===== config.mk =====
export PLATFORM = ihp-sg13g2
export DESIGN_NAME = axi_node_cfg_loader
export DESIGN_NICKNAME = d
export VERILOG_FILES = /design/src/rtl/axi_node_cfg_loader.sv
export SDC_FILE = /design/constraint.sdc
export NUM_CORES = 1
export LEC_CHECK = 0
export BUFFER_PORTS_ARGS = -buffer_cell sg13g2_buf_2
export CAP_MARGIN = 40
export CORE_UTILIZATION = 40
export CTS_BUF_LIST = sg13g2_buf_2
export DETAILED_ROUTE_END_ITERATION = 6
export PLACE_DENSITY = 0.71
export REMOVE_ABC_BUFFERS = 1
export SYNTH_ARGS = -nofsm -noshare
export SYNTH_HDL_FRONTEND = slang
export SYNTH_SLANG_ARGS = --single-unit

===== constraint.sdc =====
create_clock -name s_axi_aclk -period 2.7 [get_ports s_axi_aclk]
set_input_delay 0.81 -clock s_axi_aclk [delete_from_list [all_inputs] [get_ports s_axi_aclk]]
set_output_delay 0.81 -clock s_axi_aclk [all_outputs]
set_load 0.02 [all_outputs]

===== src/rtl/axi_node_cfg_loader.sv =====
// AXI-Lite master that replays a (addr, data, strb) table into the node config regfile.
// Optional readback verify: define CFG_LOADER_VERIFY_EN.
module axi_node_cfg_loader #(
  parameter int ADDR_WIDTH  = 32,
  parameter int DATA_WIDTH  = 32,
  parameter int N_ENTRIES   = 64,
  parameter int TIMEOUT_CYC = 256,
  localparam int IDX_W = (N_ENTRIES > 1) ? $clog2(N_ENTRIES) : 1
) (
  input  logic                  s_axi_aclk,
  input  logic                  s_axi_aresetn,
  input  logic                  start_i,
  output logic                  busy_o,
  output logic                  done_o,
  output logic                  error_o,
  output logic [IDX_W-1:0]      err_idx_o,
  output logic [IDX_W-1:0]      tbl_idx_o,
  input  logic [ADDR_WIDTH-1:0] tbl_addr_i,
  input  logic [DATA_WIDTH-1:0] tbl_data_i,
  input  logic [3:0]            tbl_strb_i,
  output logic [ADDR_WIDTH-1:0] m_axi_awaddr,
  output logic                  m_axi_awvalid,
  input  logic                  m_axi_awready,
  output logic [DATA_WIDTH-1:0] m_axi_wdata,
  output logic [3:0]            m_axi_wstrb,
  output logic                  m_axi_wvalid,
  input  logic                  m_axi_wready,
  input  logic [1:0]            m_axi_bresp,
  input  logic                  m_axi_bvalid,
  output logic                  m_axi_bready,
  output logic [ADDR_WIDTH-1:0] m_axi_araddr,
  output logic                  m_axi_arvalid,
  input  logic                  m_axi_arready,
  input  logic [DATA_WIDTH-1:0] m_axi_rdata,
  input  logic [1:0]            m_axi_rresp,
  input  logic                  m_axi_rvalid,
  output logic                  m_axi_rready
);

  localparam logic [3:0] S_IDLE  = 4'd0;
  localparam logic [3:0] S_FETCH = 4'd1;
  localparam logic [3:0] S_WRITE = 4'd2;
  localparam logic [3:0] S_BRESP = 4'd3;
`ifdef CFG_LOADER_VERIFY_EN
  localparam logic [3:0] S_AR    = 4'd4;
  localparam logic [3:0] S_R     = 4'd5;
`endif
  localparam logic [3:0] S_NEXT  = 4'd6;
  localparam logic [3:0] S_DONE  = 4'd7;
  localparam logic [3:0] S_ERR   = 4'd8;

  localparam logic [IDX_W-1:0] IDX_LAST = IDX_W'(N_ENTRIES - 1);

  localparam bit WD_EN = (TIMEOUT_CYC > 0);
  localparam int WD_W  = (TIMEOUT_CYC > 1) ? $clog2(TIMEOUT_CYC) : 1;
  localparam logic [WD_W-1:0] WD_LAST =
    WD_W'((TIMEOUT_CYC > 0) ? TIMEOUT_CYC - 1 : 0);

  logic [3:0]            state_q, state_d;
  logic [IDX_W-1:0]      idx_q, idx_d;
  logic [ADDR_WIDTH-1:0] addr_q, addr_d;
  logic [DATA_WIDTH-1:0] data_q, data_d;
  logic [3:0]            strb_q, strb_d;
  logic                  awvalid_q, awvalid_d;
  logic                  wvalid_q, wvalid_d;
  logic                  bready_q, bready_d;
  logic                  error_q, error_d;
  logic [IDX_W-1:0]      err_idx_q, err_idx_d;
  logic [WD_W-1:0]       wd_q, wd_d;
  logic                  wd_to;

  assign wd_to = WD_EN && (wd_q == WD_LAST);

`ifdef CFG_LOADER_VERIFY_EN
  logic arvalid_q, arvalid_d;
  logic rready_q, rready_d;
  logic rd_mismatch;

  // Readback compare, only on bytes this record actually wrote
  always_comb begin
    rd_mismatch = 1'b0;
    for (int b = 0; b < 4; b++) begin
      if (strb_q[b] && (m_axi_rdata[8*b +: 8] != data_q[8*b +: 8]))
        rd_mismatch = 1'b1;
    end
  end

  assign m_axi_araddr  = addr_q;
  assign m_axi_arvalid = arvalid_q;
  assign m_axi_rready  = rready_q;
`else
  logic unused_rd;
  assign unused_rd = ^{m_axi_arready, m_axi_rdata,
                       m_axi_rresp, m_axi_rvalid};
  assign m_axi_araddr  = '0;
  assign m_axi_arvalid = 1'b0;
  assign m_axi_rready  = 1'b0;
`endif

  // Sequencer next-state; each wait state can bail to ERR on watchdog
  always_comb begin
    state_d   = state_q;
    idx_d     = idx_q;
    addr_d    = addr_q;
    data_d    = data_q;
    strb_d    = strb_q;
    awvalid_d = awvalid_q;
    wvalid_d  = wvalid_q;
    bready_d  = bready_q;
    error_d   = error_q;
    err_idx_d = err_idx_q;
`ifdef CFG_LOADER_VERIFY_EN
    arvalid_d = arvalid_q;
    rready_d  = rready_q;
`endif
    case (state_q)
      S_IDLE: begin
        if (start_i) begin
          state_d = S_FETCH;
          idx_d   = '0;
          error_d = 1'b0;
        end
      end
      S_FETCH: begin
        addr_d = tbl_addr_i;
        data_d = tbl_data_i;
        strb_d = tbl_strb_i;
        if (tbl_strb_i == 4'h0) begin
          state_d = S_DONE;
        end else begin
          state_d   = S_WRITE;
          awvalid_d = 1'b1;
          wvalid_d  = 1'b1;
        end
      end
      S_WRITE: begin
        awvalid_d = awvalid_q & ~m_axi_awready;
        wvalid_d  = wvalid_q & ~m_axi_wready;
        if (!awvalid_d && !wvalid_d) begin
          state_d  = S_BRESP;
          bready_d = 1'b1;
        end else if (wd_to) begin
          state_d   = S_ERR;
          awvalid_d = 1'b0;
          wvalid_d  = 1'b0;
        end
      end
      S_BRESP: begin
        if (m_axi_bvalid) begin
          bready_d = 1'b0;
          if (m_axi_bresp != 2'b00) begin
            state_d = S_ERR;
          end else begin
`ifdef CFG_LOADER_VERIFY_EN
            state_d   = S_AR;
            arvalid_d = 1'b1;
`else
            state_d = S_NEXT;
`endif
          end
        end else if (wd_to) begin
          state_d  = S_ERR;
          bready_d = 1'b0;
        end
      end
`ifdef CFG_LOADER_VERIFY_EN
      S_AR: begin
        if (m_axi_arready) begin
          arvalid_d = 1'b0;
          rready_d  = 1'b1;
          state_d   = S_R;
        end else if (wd_to) begin
          arvalid_d = 1'b0;
          state_d   = S_ERR;
        end
      end
      S_R: begin
        if (m_axi_rvalid) begin
          rready_d = 1'b0;
          if ((m_axi_rresp != 2'b00) || rd_mismatch)
            state_d = S_ERR;
          else
            state_d = S_NEXT;
        end else if (wd_to) begin
          rready_d = 1'b0;
          state_d  = S_ERR;
        end
      end
`endif
      S_NEXT: begin
        if (idx_q == IDX_LAST) begin
          state_d = S_DONE;
        end else begin
          idx_d   = idx_q + IDX_W'(1);
          state_d = S_FETCH;
        end
      end
      S_DONE: state_d = S_IDLE;
      S_ERR: begin
        error_d   = 1'b1;
        err_idx_d = idx_q;
        state_d   = S_IDLE;
      end
      default: state_d = S_IDLE;
    endcase
    wd_d = (state_d != state_q) ? '0 : wd_q + WD_W'(1);
  end

  // State and datapath registers
  always_ff @(posedge s_axi_aclk or negedge s_axi_aresetn) begin
    if (!s_axi_aresetn) begin
      state_q   <= S_IDLE;
      idx_q     <= '0;
      addr_q    <= '0;
      data_q    <= '0;
      strb_q    <= '0;
      awvalid_q <= 1'b0;
      wvalid_q  <= 1'b0;
      bready_q  <= 1'b0;
      error_q   <= 1'b0;
      err_idx_q <= '0;
      wd_q      <= '0;
`ifdef CFG_LOADER_VERIFY_EN
      arvalid_q <= 1'b0;
      rready_q  <= 1'b0;
`endif
    end else begin
      state_q   <= state_d;
      idx_q     <= idx_d;
      addr_q    <= addr_d;
      data_q    <= data_d;
      strb_q    <= strb_d;
      awvalid_q <= awvalid_d;
      wvalid_q  <= wvalid_d;
      bready_q  <= bready_d;
      error_q   <= error_d;
      err_idx_q <= err_idx_d;
      wd_q      <= wd_d;
`ifdef CFG_LOADER_VERIFY_EN
      arvalid_q <= arvalid_d;
      rready_q  <= rready_d;
`endif
    end
  end

  assign busy_o        = (state_q != S_IDLE);
  assign done_o        = (state_q == S_DONE);
  assign error_o       = error_q;
  assign err_idx_o     = err_idx_q;
  assign tbl_idx_o     = idx_q;
  assign m_axi_awaddr  = addr_q;
  assign m_axi_awvalid = awvalid_q;
  assign m_axi_wdata   = data_q;
  assign m_axi_wstrb   = strb_q;
  assign m_axi_wvalid  = wvalid_q;
  assign m_axi_bready  = bready_q;

endmodule


==> results of run 1 <==
per-layer routing:
metal / up-vias / track usage
Metal5: - / 0
Metal4: 0 / 0
Metal3: 42 / 0.129
Metal2: 1362 / 0.163
Metal1: 1578 / -
sequential cells by signal, summed over array words and instances (netlist names):
signal,flops
m_axi_awaddr,32
m_axi_wdata,32
wd_q,8
err_idx_o,6
tbl_idx_o,6
m_axi_wstrb,4
state_q,4
error_o,1
m_axi_awvalid,1
m_axi_bready,1
m_axi_wvalid,1
worst min-delay path by stage:
stage                             start                  endpoint  cells after the start
2_1_floorplan         wd_q[0]$_DFF_PN0_         wd_q[0]$_DFF_PN0_                      1
3_3_place_gp   err_idx_o[3]$_DFFE_PN0P_  err_idx_o[3]$_DFFE_PN0P_                      2
3_5_place_dp   err_idx_o[3]$_DFFE_PN0P_  err_idx_o[3]$_DFFE_PN0P_                      2
4_1_cts        err_idx_o[3]$_DFFE_PN0P_  err_idx_o[3]$_DFFE_PN0P_                      2
5_1_grt        err_idx_o[3]$_DFFE_PN0P_  err_idx_o[3]$_DFFE_PN0P_                      2
6_report       err_idx_o[3]$_DFFE_PN0P_  err_idx_o[3]$_DFFE_PN0P_                      2
stage by stage:
stage	std cells	hold WS [ps]	utilization
finish	534	294	0.499
global route	534	324	0.499
CTS	534	304	0.499
detailed placement	517	284	0.491
global placement	517	279	0.491
floorplan	325	303	-
cells in the final DEF, fill, tap and decap left out, types with 8 or more instances in the layout:
cell type,count
nand2_1,18
dfrbpq_1,96
buf_1,28
and2_1,8
buf_2,181
nor4_2,8
o21ai_1,19
a21oi_1,11
mux2_1,73
tielo,34
cells by family (layout without fill, tap and decap cells):
logic type / count (synthesis) / after routing / synth area share
AOI/OAI and AO/OA: 36 / 36 / 0.0442
xor gates and xnor gates: 7 / 7 / 0.0132
buffers and inverters: 55 / 216 / 0.0575
DFF: 96 / 96 / 0.613
muxes: 73 / 73 / 0.173
other: 1 / 34 / 0.000946
and+or+nand+nor: 72 / 72 / 0.0982
area by class of cell:
class | instances | area share
tie cells | 34 | 0.0264
inverters | 7 | 0.00407
clock buffers | 17 | 0.0165
flip-flops and latches | 96 | 0.503
multi-input cells | 188 | 0.269
repair buffers | 192 | 0.181
power by group:
part,switching (µW),internal [µW]
Sequential,214,2760
Clock,281,123
Combinational,979,870
worst max-delay path, cell delays in order (launching register included):
cell	delay, ps
dfrbpq_1	250
buf_1	150
nand2_1	120
nor3_1	110
buf_2	130
==> flow_metrics.env, run 1 <==
export IMPL_hpwl_mm=13.5
export IMPL_fin_crit_ps=1910
export IMPL_fmax_mhz=524
export IMPL_syn_inst=340
export IMPL_crit_path_end_kind="output pin"
export IMPL_p_leak_uw=0.646
export IMPL_avgSynthCellArea_um2=22.6
export IMPL_regToRegStartpoint="state_q[0]$_DFF_PN0_"
export IMPL_ctsHoldBuffers=0
export IMPL_period_share=0.706
export IMPL_final_setup_tns_ps=0
export IMPL_peakVddDrop_mv=4.65
export IMPL_antenna_cells=0
export IMPL_synth_top_area_frac=0.613
export IMPL_row_count=36
export IMPL_synth_cell_types=30
export IMPL_dr_max_layer_used="Metal4"
export IMPL_violations="fanout limit"
export IMPL_regToRegSetupSlack_ps=1010
export IMPL_dr_pass1_iters=4
export IMPL_cts_setup_buffers=0
export IMPL_detailed_place_area_um2=9200
export IMPL_setup_slack_ps=793
export IMPL_dp_slack_ps=672
export IMPL_finalWirelength_mm=16.3
export IMPL_required_ps=1890
export IMPL_vias=2982
export IMPL_syn_to_final_growth_pct=21.9
export IMPL_rsz0062_at_grt="no"
export IMPL_place_congestion=0.584
export IMPL_final_nets=648
export IMPL_floorplan_initialDensity=0.409
export IMPL_root_buffer="buf_2"
export IMPL_die_w_um=173
export IMPL_postRouteAntennaNets=0
export IMPL_ys_ff_latch=96
export IMPL_worst_pin_slew_ps=649
export IMPL_hold_path_class="reg2reg"
export IMPL_grt_pass1_wl_mm=24.4
export IMPL_synthTopCellsByArea="dfrbpq_1 61%, mux2_1 17%, buf_1 3.5%, nor4_2 2.3%, o21ai_1 2.2%"
export IMPL_port_buffers=161
export IMPL_taps=0
export IMPL_critPathKind="reg2out"
export IMPL_synth_common_cells="96 x dfrbpq_1, 73 x mux2_1, 37 x buf_1"
export IMPL_crit_arrival_ps=1100
export IMPL_vias_per_cell=5.58
export IMPL_clk_pin_slew_ps=70
export IMPL_max_slew_margin=0.741
export IMPL_grt_max_degree=17
export IMPL_wl_metal3_mm=8.29
export IMPL_core_um2=18700
export IMPL_setup_viol=0
export IMPL_ys_warn_count=1
export IMPL_yosysMostFrequentCell="dfrbpq_1"
export IMPL_p_total_uw=5230
export IMPL_numCtsBuffers=17
export IMPL_crit_end="done_o"
export IMPL_worstSetupStartpoint="state_q[0]$_DFF_PN0_"
export IMPL_regArea_um2=4700
export IMPL_final_fill_count=1038
export IMPL_drv_fanout=1
export IMPL_hold_violations=0
export IMPL_finClkSkew_ps=11.5
export IMPL_drive_above_1_share=0.361
export IMPL_reg2reg_depth=7
export IMPL_drc=0
export IMPL_die_area_um2=30100
export IMPL_fin_area_um2=9350
export IMPL_cts_sinks=96
export IMPL_multi_input_area_um2=2520
export IMPL_yosysSeqAreaShare=0.613
export IMPL_maxCapViolations=0
export IMPL_status="finished with violations"
export IMPL_wl_metal2_mm=7.76
export IMPL_route_metal4_wl_um=260
export IMPL_htree_levels=4
export IMPL_grt_usage=0.0724
export IMPL_die_h_um=173
export IMPL_insertion_delay_ps=340
export IMPL_maxSlewViolCount=0
export IMPL_cts_tree="built"
export IMPL_ys_flop_type="dfrbpq_1"
export IMPL_cts_path_max_buffers=2
export IMPL_powerDensity_nw_per_um2=559
export IMPL_crit_path_max_fanout=6
export IMPL_grt_pass1_vias=3316
export IMPL_drtIter0Drc=121
export IMPL_wl_per_cell_um=30.5
export IMPL_r2r_end="m_axi_wdata[9]$_DFFE_PN0P_"
export IMPL_syn_cell_area_um2=7670
export IMPL_grt_antenna_before_repair=0
export IMPL_cts_resized=0
export IMPL_io_pins=232
export IMPL_synth_top_cell_by_area="dfrbpq_1"
export IMPL_setup_worst_path_start_class="flip-flop"
export IMPL_grt_overflow_total=0
(Power assumes the default switching activity.)
==> run 2: changes to the inputs <==
- PLACE_DENSITY: 0.71 -> 0.74
- clock period: 2.7 -> 1.75 ns (I/O delays scaled with it)
==> flow_metrics.env, run 2 (synthesized netlist as in run 1, its figures left out) <==
export IMPL_wl_metal2_mm=8.07
export IMPL_hold_violations=0
export IMPL_max_slew_margin=0.882
export IMPL_route_metal4_wl_um=147
export IMPL_crit_buf_inv=1
export IMPL_vias_per_cell=5.54
export IMPL_io_pins=232
export IMPL_finish_utilization=0.504
export IMPL_slowest_delay_ps=270
export IMPL_fin_crit_ps=1590
export IMPL_hold_path_class="reg2reg"
export IMPL_ctsHoldBuffers=0
export IMPL_period_share=0.907
export IMPL_power_frac_clock=0.076
export IMPL_required_ps=1220
export IMPL_floorplan_initialDensity=0.409
export IMPL_violations="fanout limit"
export IMPL_die_area_um2=30100
export IMPL_cts_tree="built"
export IMPL_place_congestion=0.602
export IMPL_maxSlewViolCount=0
export IMPL_crit_arrival_ps=1060
export IMPL_hpwl_mm=13.6
export IMPL_drive_above_1_share=0.366
export IMPL_swShare=0.280
export IMPL_root_buffer="buf_2"
export IMPL_numCtsBuffers=17
export IMPL_detailed_place_area_um2=9290
export IMPL_status="finished with violations"
export IMPL_grt_pass1_vias=3319
export IMPL_reg2reg_depth=6
export IMPL_layout_common_cells="185 x buf_2, 96 x dfrbpq_1, 73 x mux2_1"
export IMPL_drv_fanout=1
export IMPL_powerDensity_nw_per_um2=857
export IMPL_worst_pin_slew_ps=296
export IMPL_crit_chain="nor2_2, nand3b_1, buf_2"
export IMPL_critPathKind="reg2out"
export IMPL_finClkSkew_ps=9.66
export IMPL_htree_levels=4
export IMPL_worst_path_stages=3
export IMPL_taps=0
export IMPL_cts_path_max_buffers=2
export IMPL_setup_worst_path_start_class="flip-flop"
export IMPL_regToRegStartpoint="state_q[0]$_DFF_PN0_"
export IMPL_die_h_um=173
export IMPL_cts_setup_buffers=0
export IMPL_p_leak_uw=0.640
export IMPL_clk_pin_slew_ps=70
export IMPL_core_um2=18700
export IMPL_final_common_cell="buf_2"
export IMPL_port_buffers=161
export IMPL_p_sw_uw=2270
export IMPL_wl_metal3_mm=8.25
export IMPL_r2r_end="wd_q[2]$_DFF_PN0_"
export IMPL_setup_viol=0
export IMPL_p_int_uw=5830
export IMPL_dr_max_layer_used="Metal4"
export IMPL_grt_antenna_before_repair=0
export IMPL_postRouteAntennaNets=0
export IMPL_drc=0
export IMPL_fmax_mhz=630
export IMPL_regToRegSetupSlack_ps=390
export IMPL_worstSetupStartpoint="state_q[2]$_DFF_PN0_"
export IMPL_fin_area_um2=9450
export IMPL_path_delay_family="simple AND/OR/NAND/NOR gates"
export IMPL_finalWirelength_mm=16.5
export IMPL_comb_power_share=0.356
export IMPL_grt_usage=0.0731
export IMPL_drtIter0Drc=82
export IMPL_peakVddDrop_mv=11.0
export IMPL_crit_path_max_fanout=8
export IMPL_grt_pass1_wl_mm=24.6
export IMPL_rsz0062_at_grt="no"
export IMPL_crit_end="busy_o"
export IMPL_grt_max_degree=17
export IMPL_final_nets=658
export IMPL_syn_to_final_growth_pct=23.2
export IMPL_grt_overflow_total=0
export IMPL_row_count=36
export IMPL_dr_pass1_iters=4
export IMPL_cts_sinks=96
export IMPL_p_total_uw=8100
export IMPL_vias=3015
export IMPL_maxCapViolations=0
export IMPL_worst_path_max_delay_cell="dfrbpq_1"
export IMPL_insertion_delay_ps=330
export IMPL_antenna_cells=0
export IMPL_crit_path_end_kind="output pin"
export IMPL_die_w_um=173
export IMPL_final_setup_tns_ps=0
export IMPL_seq_power_share=0.567
export IMPL_wl_per_cell_um=30.3
[run 2: layout make-up]
type	instances	area, µm²
Fill cell	1045	9300
Tie cell	34	247
Clock buffer	17	154
Timing Repair Buffer	202	1790
Sequential cell	96	4700
Inverter	7	38.1
Multi-Input combinational cell	188	2520
[run 2: how the worst min path moves through the flow]
| stage | cells after the start | startpoint | to |
|---|---|---|---|
| floorplan | 1 | wd_q[0]$_DFF_PN0_ | wd_q[0]$_DFF_PN0_ |
| global placement | 2 | err_idx_o[3]$_DFFE_PN0P_ | err_idx_o[3]$_DFFE_PN0P_ |
| detailed placement | 2 | error_o$_DFFE_PN0P_ | error_o$_DFFE_PN0P_ |
| CTS | 2 | error_o$_DFFE_PN0P_ | error_o$_DFFE_PN0P_ |
| global route | 2 | tbl_addr_i[24] | m_axi_awaddr[24]$_DFFE_PN0P_ |
| finish | 2 | error_o$_DFFE_PN0P_ | error_o$_DFFE_PN0P_ |
[run 2: repair_timing]
action / in CTS / in global routing
resized for setup: 0 / 1
endpoints found under the hold margin: 0 / 0
setup endpoints to repair: 0 / 1
[run 2: layer usage]
layer,vias to the layer above,global-route usage
Metal1,1603,-
Metal2,1383,0.166
Metal5,-,0
Metal3,29,0.130
Metal4,0,0
[run 2: power groups by stage]
stage                     Clock [µW]  Sequential (µW)  Combinational (µW)
final                            619             4590                2890
after global routing             722             4660                3100
after CTS                        644             4600                2910
after detailed placement           0             4660                2900
after global placement             0             4620                2870
after floorplan                    0             5130                1430
[run 2: worst register-to-register path: cells and delay by family (launching register included)]
kind                   cells  stage delay [ps]
AOI/OAI and AO/OA          1              150
buffers and inverters      1              140
DFF                        1              250
and+or+nand+nor            4              680
[run 2: metrics by stage]
step | setup slack, ps | hold WS (ps) | cells
after floorplan | -617 | 303 | 325
final | 162 | 303 | 544
after detailed placement | 245 | 289 | 527
after global routing | 20.4 | 302 | 544
after CTS | 97.9 | 311 | 544
after global placement | 243 | 279 | 526
==> run 3: changes to the inputs <==
- PLACE_DENSITY: 0.74 -> 0.71
- TNS_END_PERCENT: not set -> 10
- clock period: 1.75 -> 2 ns (I/O delays scaled with it)
==> flow_metrics.env, run 3 (synthesized netlist as in run 1, its figures left out) <==
export IMPL_crit_arrival_ps=1160
export IMPL_crit_end="busy_o"
export IMPL_crit_path_end_kind="output pin"
export IMPL_die_w_um=173
export IMPL_route_metal4_wl_um=70
export IMPL_floorplan_initialDensity=0.409
export IMPL_cts_path_max_buffers=2
export IMPL_syn_to_final_growth_pct=22.6
export IMPL_violations="fanout limit"
export IMPL_cts_sinks=96
export IMPL_fin_area_um2=9410
export IMPL_final_nets=655
export IMPL_worstSetupStartpoint="state_q[3]$_DFF_PN0_"
export IMPL_setup_viol=0
export IMPL_p_leak_uw=0.641
export IMPL_postRouteAntennaNets=0
export IMPL_setup_worst_path_start_class="flip-flop"
export IMPL_fin_crit_ps=1760
export IMPL_drive_above_1_share=0.355
export IMPL_peakVddDrop_mv=6.92
export IMPL_vias_per_cell=5.60
export IMPL_insertion_delay_ps=340
export IMPL_wl_per_cell_um=30.8
export IMPL_cts_setup_buffers=0
export IMPL_layout_common_cells="179 x buf_2, 96 x dfrbpq_1, 73 x mux2_1"
export IMPL_die_area_um2=30100
export IMPL_slowest_delay_ps=240
export IMPL_worst_pin_slew_ps=633
export IMPL_cts_tree="built"
export IMPL_wl_metal2_mm=8.29
export IMPL_required_ps=1400
export IMPL_numCtsBuffers=17
export IMPL_antenna_cells=0
export IMPL_hold_path_class="reg2reg"
export IMPL_row_count=36
export IMPL_grt_pass1_wl_mm=25.1
export IMPL_r2r_end="m_axi_wdata[17]$_DFFE_PN0P_"
export IMPL_drtIter0Drc=92
export IMPL_reg2reg_depth=6
export IMPL_detailed_place_area_um2=9250
export IMPL_crit_chain="buf_1, nor2_2, nand3b_1, buf_2"
export IMPL_place_congestion=0.586
export IMPL_finalWirelength_mm=16.7
export IMPL_ctsHoldBuffers=0
export IMPL_die_h_um=173
export IMPL_core_um2=18700
export IMPL_cts_resized=0
export IMPL_drv_fanout=1
export IMPL_worst_path_max_delay_cell="dfrbpq_1"
export IMPL_htree_levels=4
export IMPL_grt_overflow_total=0
export IMPL_maxSlewViolCount=0
export IMPL_taps=0
export IMPL_grt_pass1_vias=3350
export IMPL_final_common_cell="buf_2"
export IMPL_io_pins=232
export IMPL_critPathKind="reg2out"
export IMPL_crit_path_max_fanout=6
export IMPL_grt_max_degree=17
export IMPL_root_buffer="buf_2"
export IMPL_status="finished with violations"
export IMPL_max_slew_margin=0.748
export IMPL_hpwl_mm=13.7
export IMPL_grt_usage=0.0745
export IMPL_grt_antenna_before_repair=0
export IMPL_vias=3029
export IMPL_port_buffers=161
export IMPL_period_share=0.880
export IMPL_rsz0062_at_grt="no"
export IMPL_wl_metal3_mm=8.29
export IMPL_regToRegSetupSlack_ps=530
export IMPL_fmax_mhz=568
export IMPL_dr_pass1_iters=4
export IMPL_drc=0
export IMPL_p_total_uw=7080
export IMPL_maxCapViolations=0
export IMPL_regToRegStartpoint="state_q[3]$_DFF_PN0_"
export IMPL_hold_violations=0
export IMPL_clk_pin_slew_ps=80
export IMPL_powerDensity_nw_per_um2=753
export IMPL_finClkSkew_ps=15.4
-- run 3: final cells by class --
class / count / area (µm²)
Inverter: 7 / 38.1
Multi-Input combinational cell: 188 / 2520
Tie cell: 34 / 247
Timing Repair Buffer: 199 / 1750
Sequential cell: 96 / 4700
Clock buffer: 17 / 154
Fill cell: 1053 / 9340
-- run 3: worst min path at each step --
| stage | depth (start not counted) | startpoint | to |
|---|---|---|---|
| floorplan | 1 | wd_q[0]$_DFF_PN0_ | wd_q[0]$_DFF_PN0_ |
| global placement | 2 | error_o$_DFFE_PN0P_ | error_o$_DFFE_PN0P_ |
| detailed placement | 2 | error_o$_DFFE_PN0P_ | error_o$_DFFE_PN0P_ |
| CTS | 2 | error_o$_DFFE_PN0P_ | error_o$_DFFE_PN0P_ |
| global route | 2 | err_idx_o[3]$_DFFE_PN0P_ | err_idx_o[3]$_DFFE_PN0P_ |
| finish | 2 | err_idx_o[3]$_DFFE_PN0P_ | err_idx_o[3]$_DFFE_PN0P_ |
-- run 3: through the flow --
stage                     TNS, ps  hold slack (ps)  worst slack (ps)   util  instances
after detailed placement        0              284               244  0.494        524
after CTS                       0              306               218  0.502        541
after global routing            0              327               117  0.502        541
after global placement          0              277               284  0.494        524
final                           0              301               240  0.502        541
after floorplan            -25500              303              -367      -        325
-- run 3: where the power goes --
group          total, µW  internal (µW)  switching [µW]
registers           4010           3730             285
clock network        553            166             386
logic               2510           1190            1320
-- run 3: critical path: cells and delay by family, from the launching register on --
family	cells	cell delay, ps
buf+inv	2	290
simple gates	2	290
flops	1	240
-- run 3: per-layer routing --
| metal | global-route usage | part of all wire | vias up |
|---|---|---|---|
| Metal1 | - | - | 1597 |
| Metal2 | 0.172 | 0.50 | 1404 |
| Metal3 | 0.130 | 0.50 | 26 |
| Metal4 | 0 | 0.0042 | 2 |
| Metal5 | 0 | 0.0010 | - |
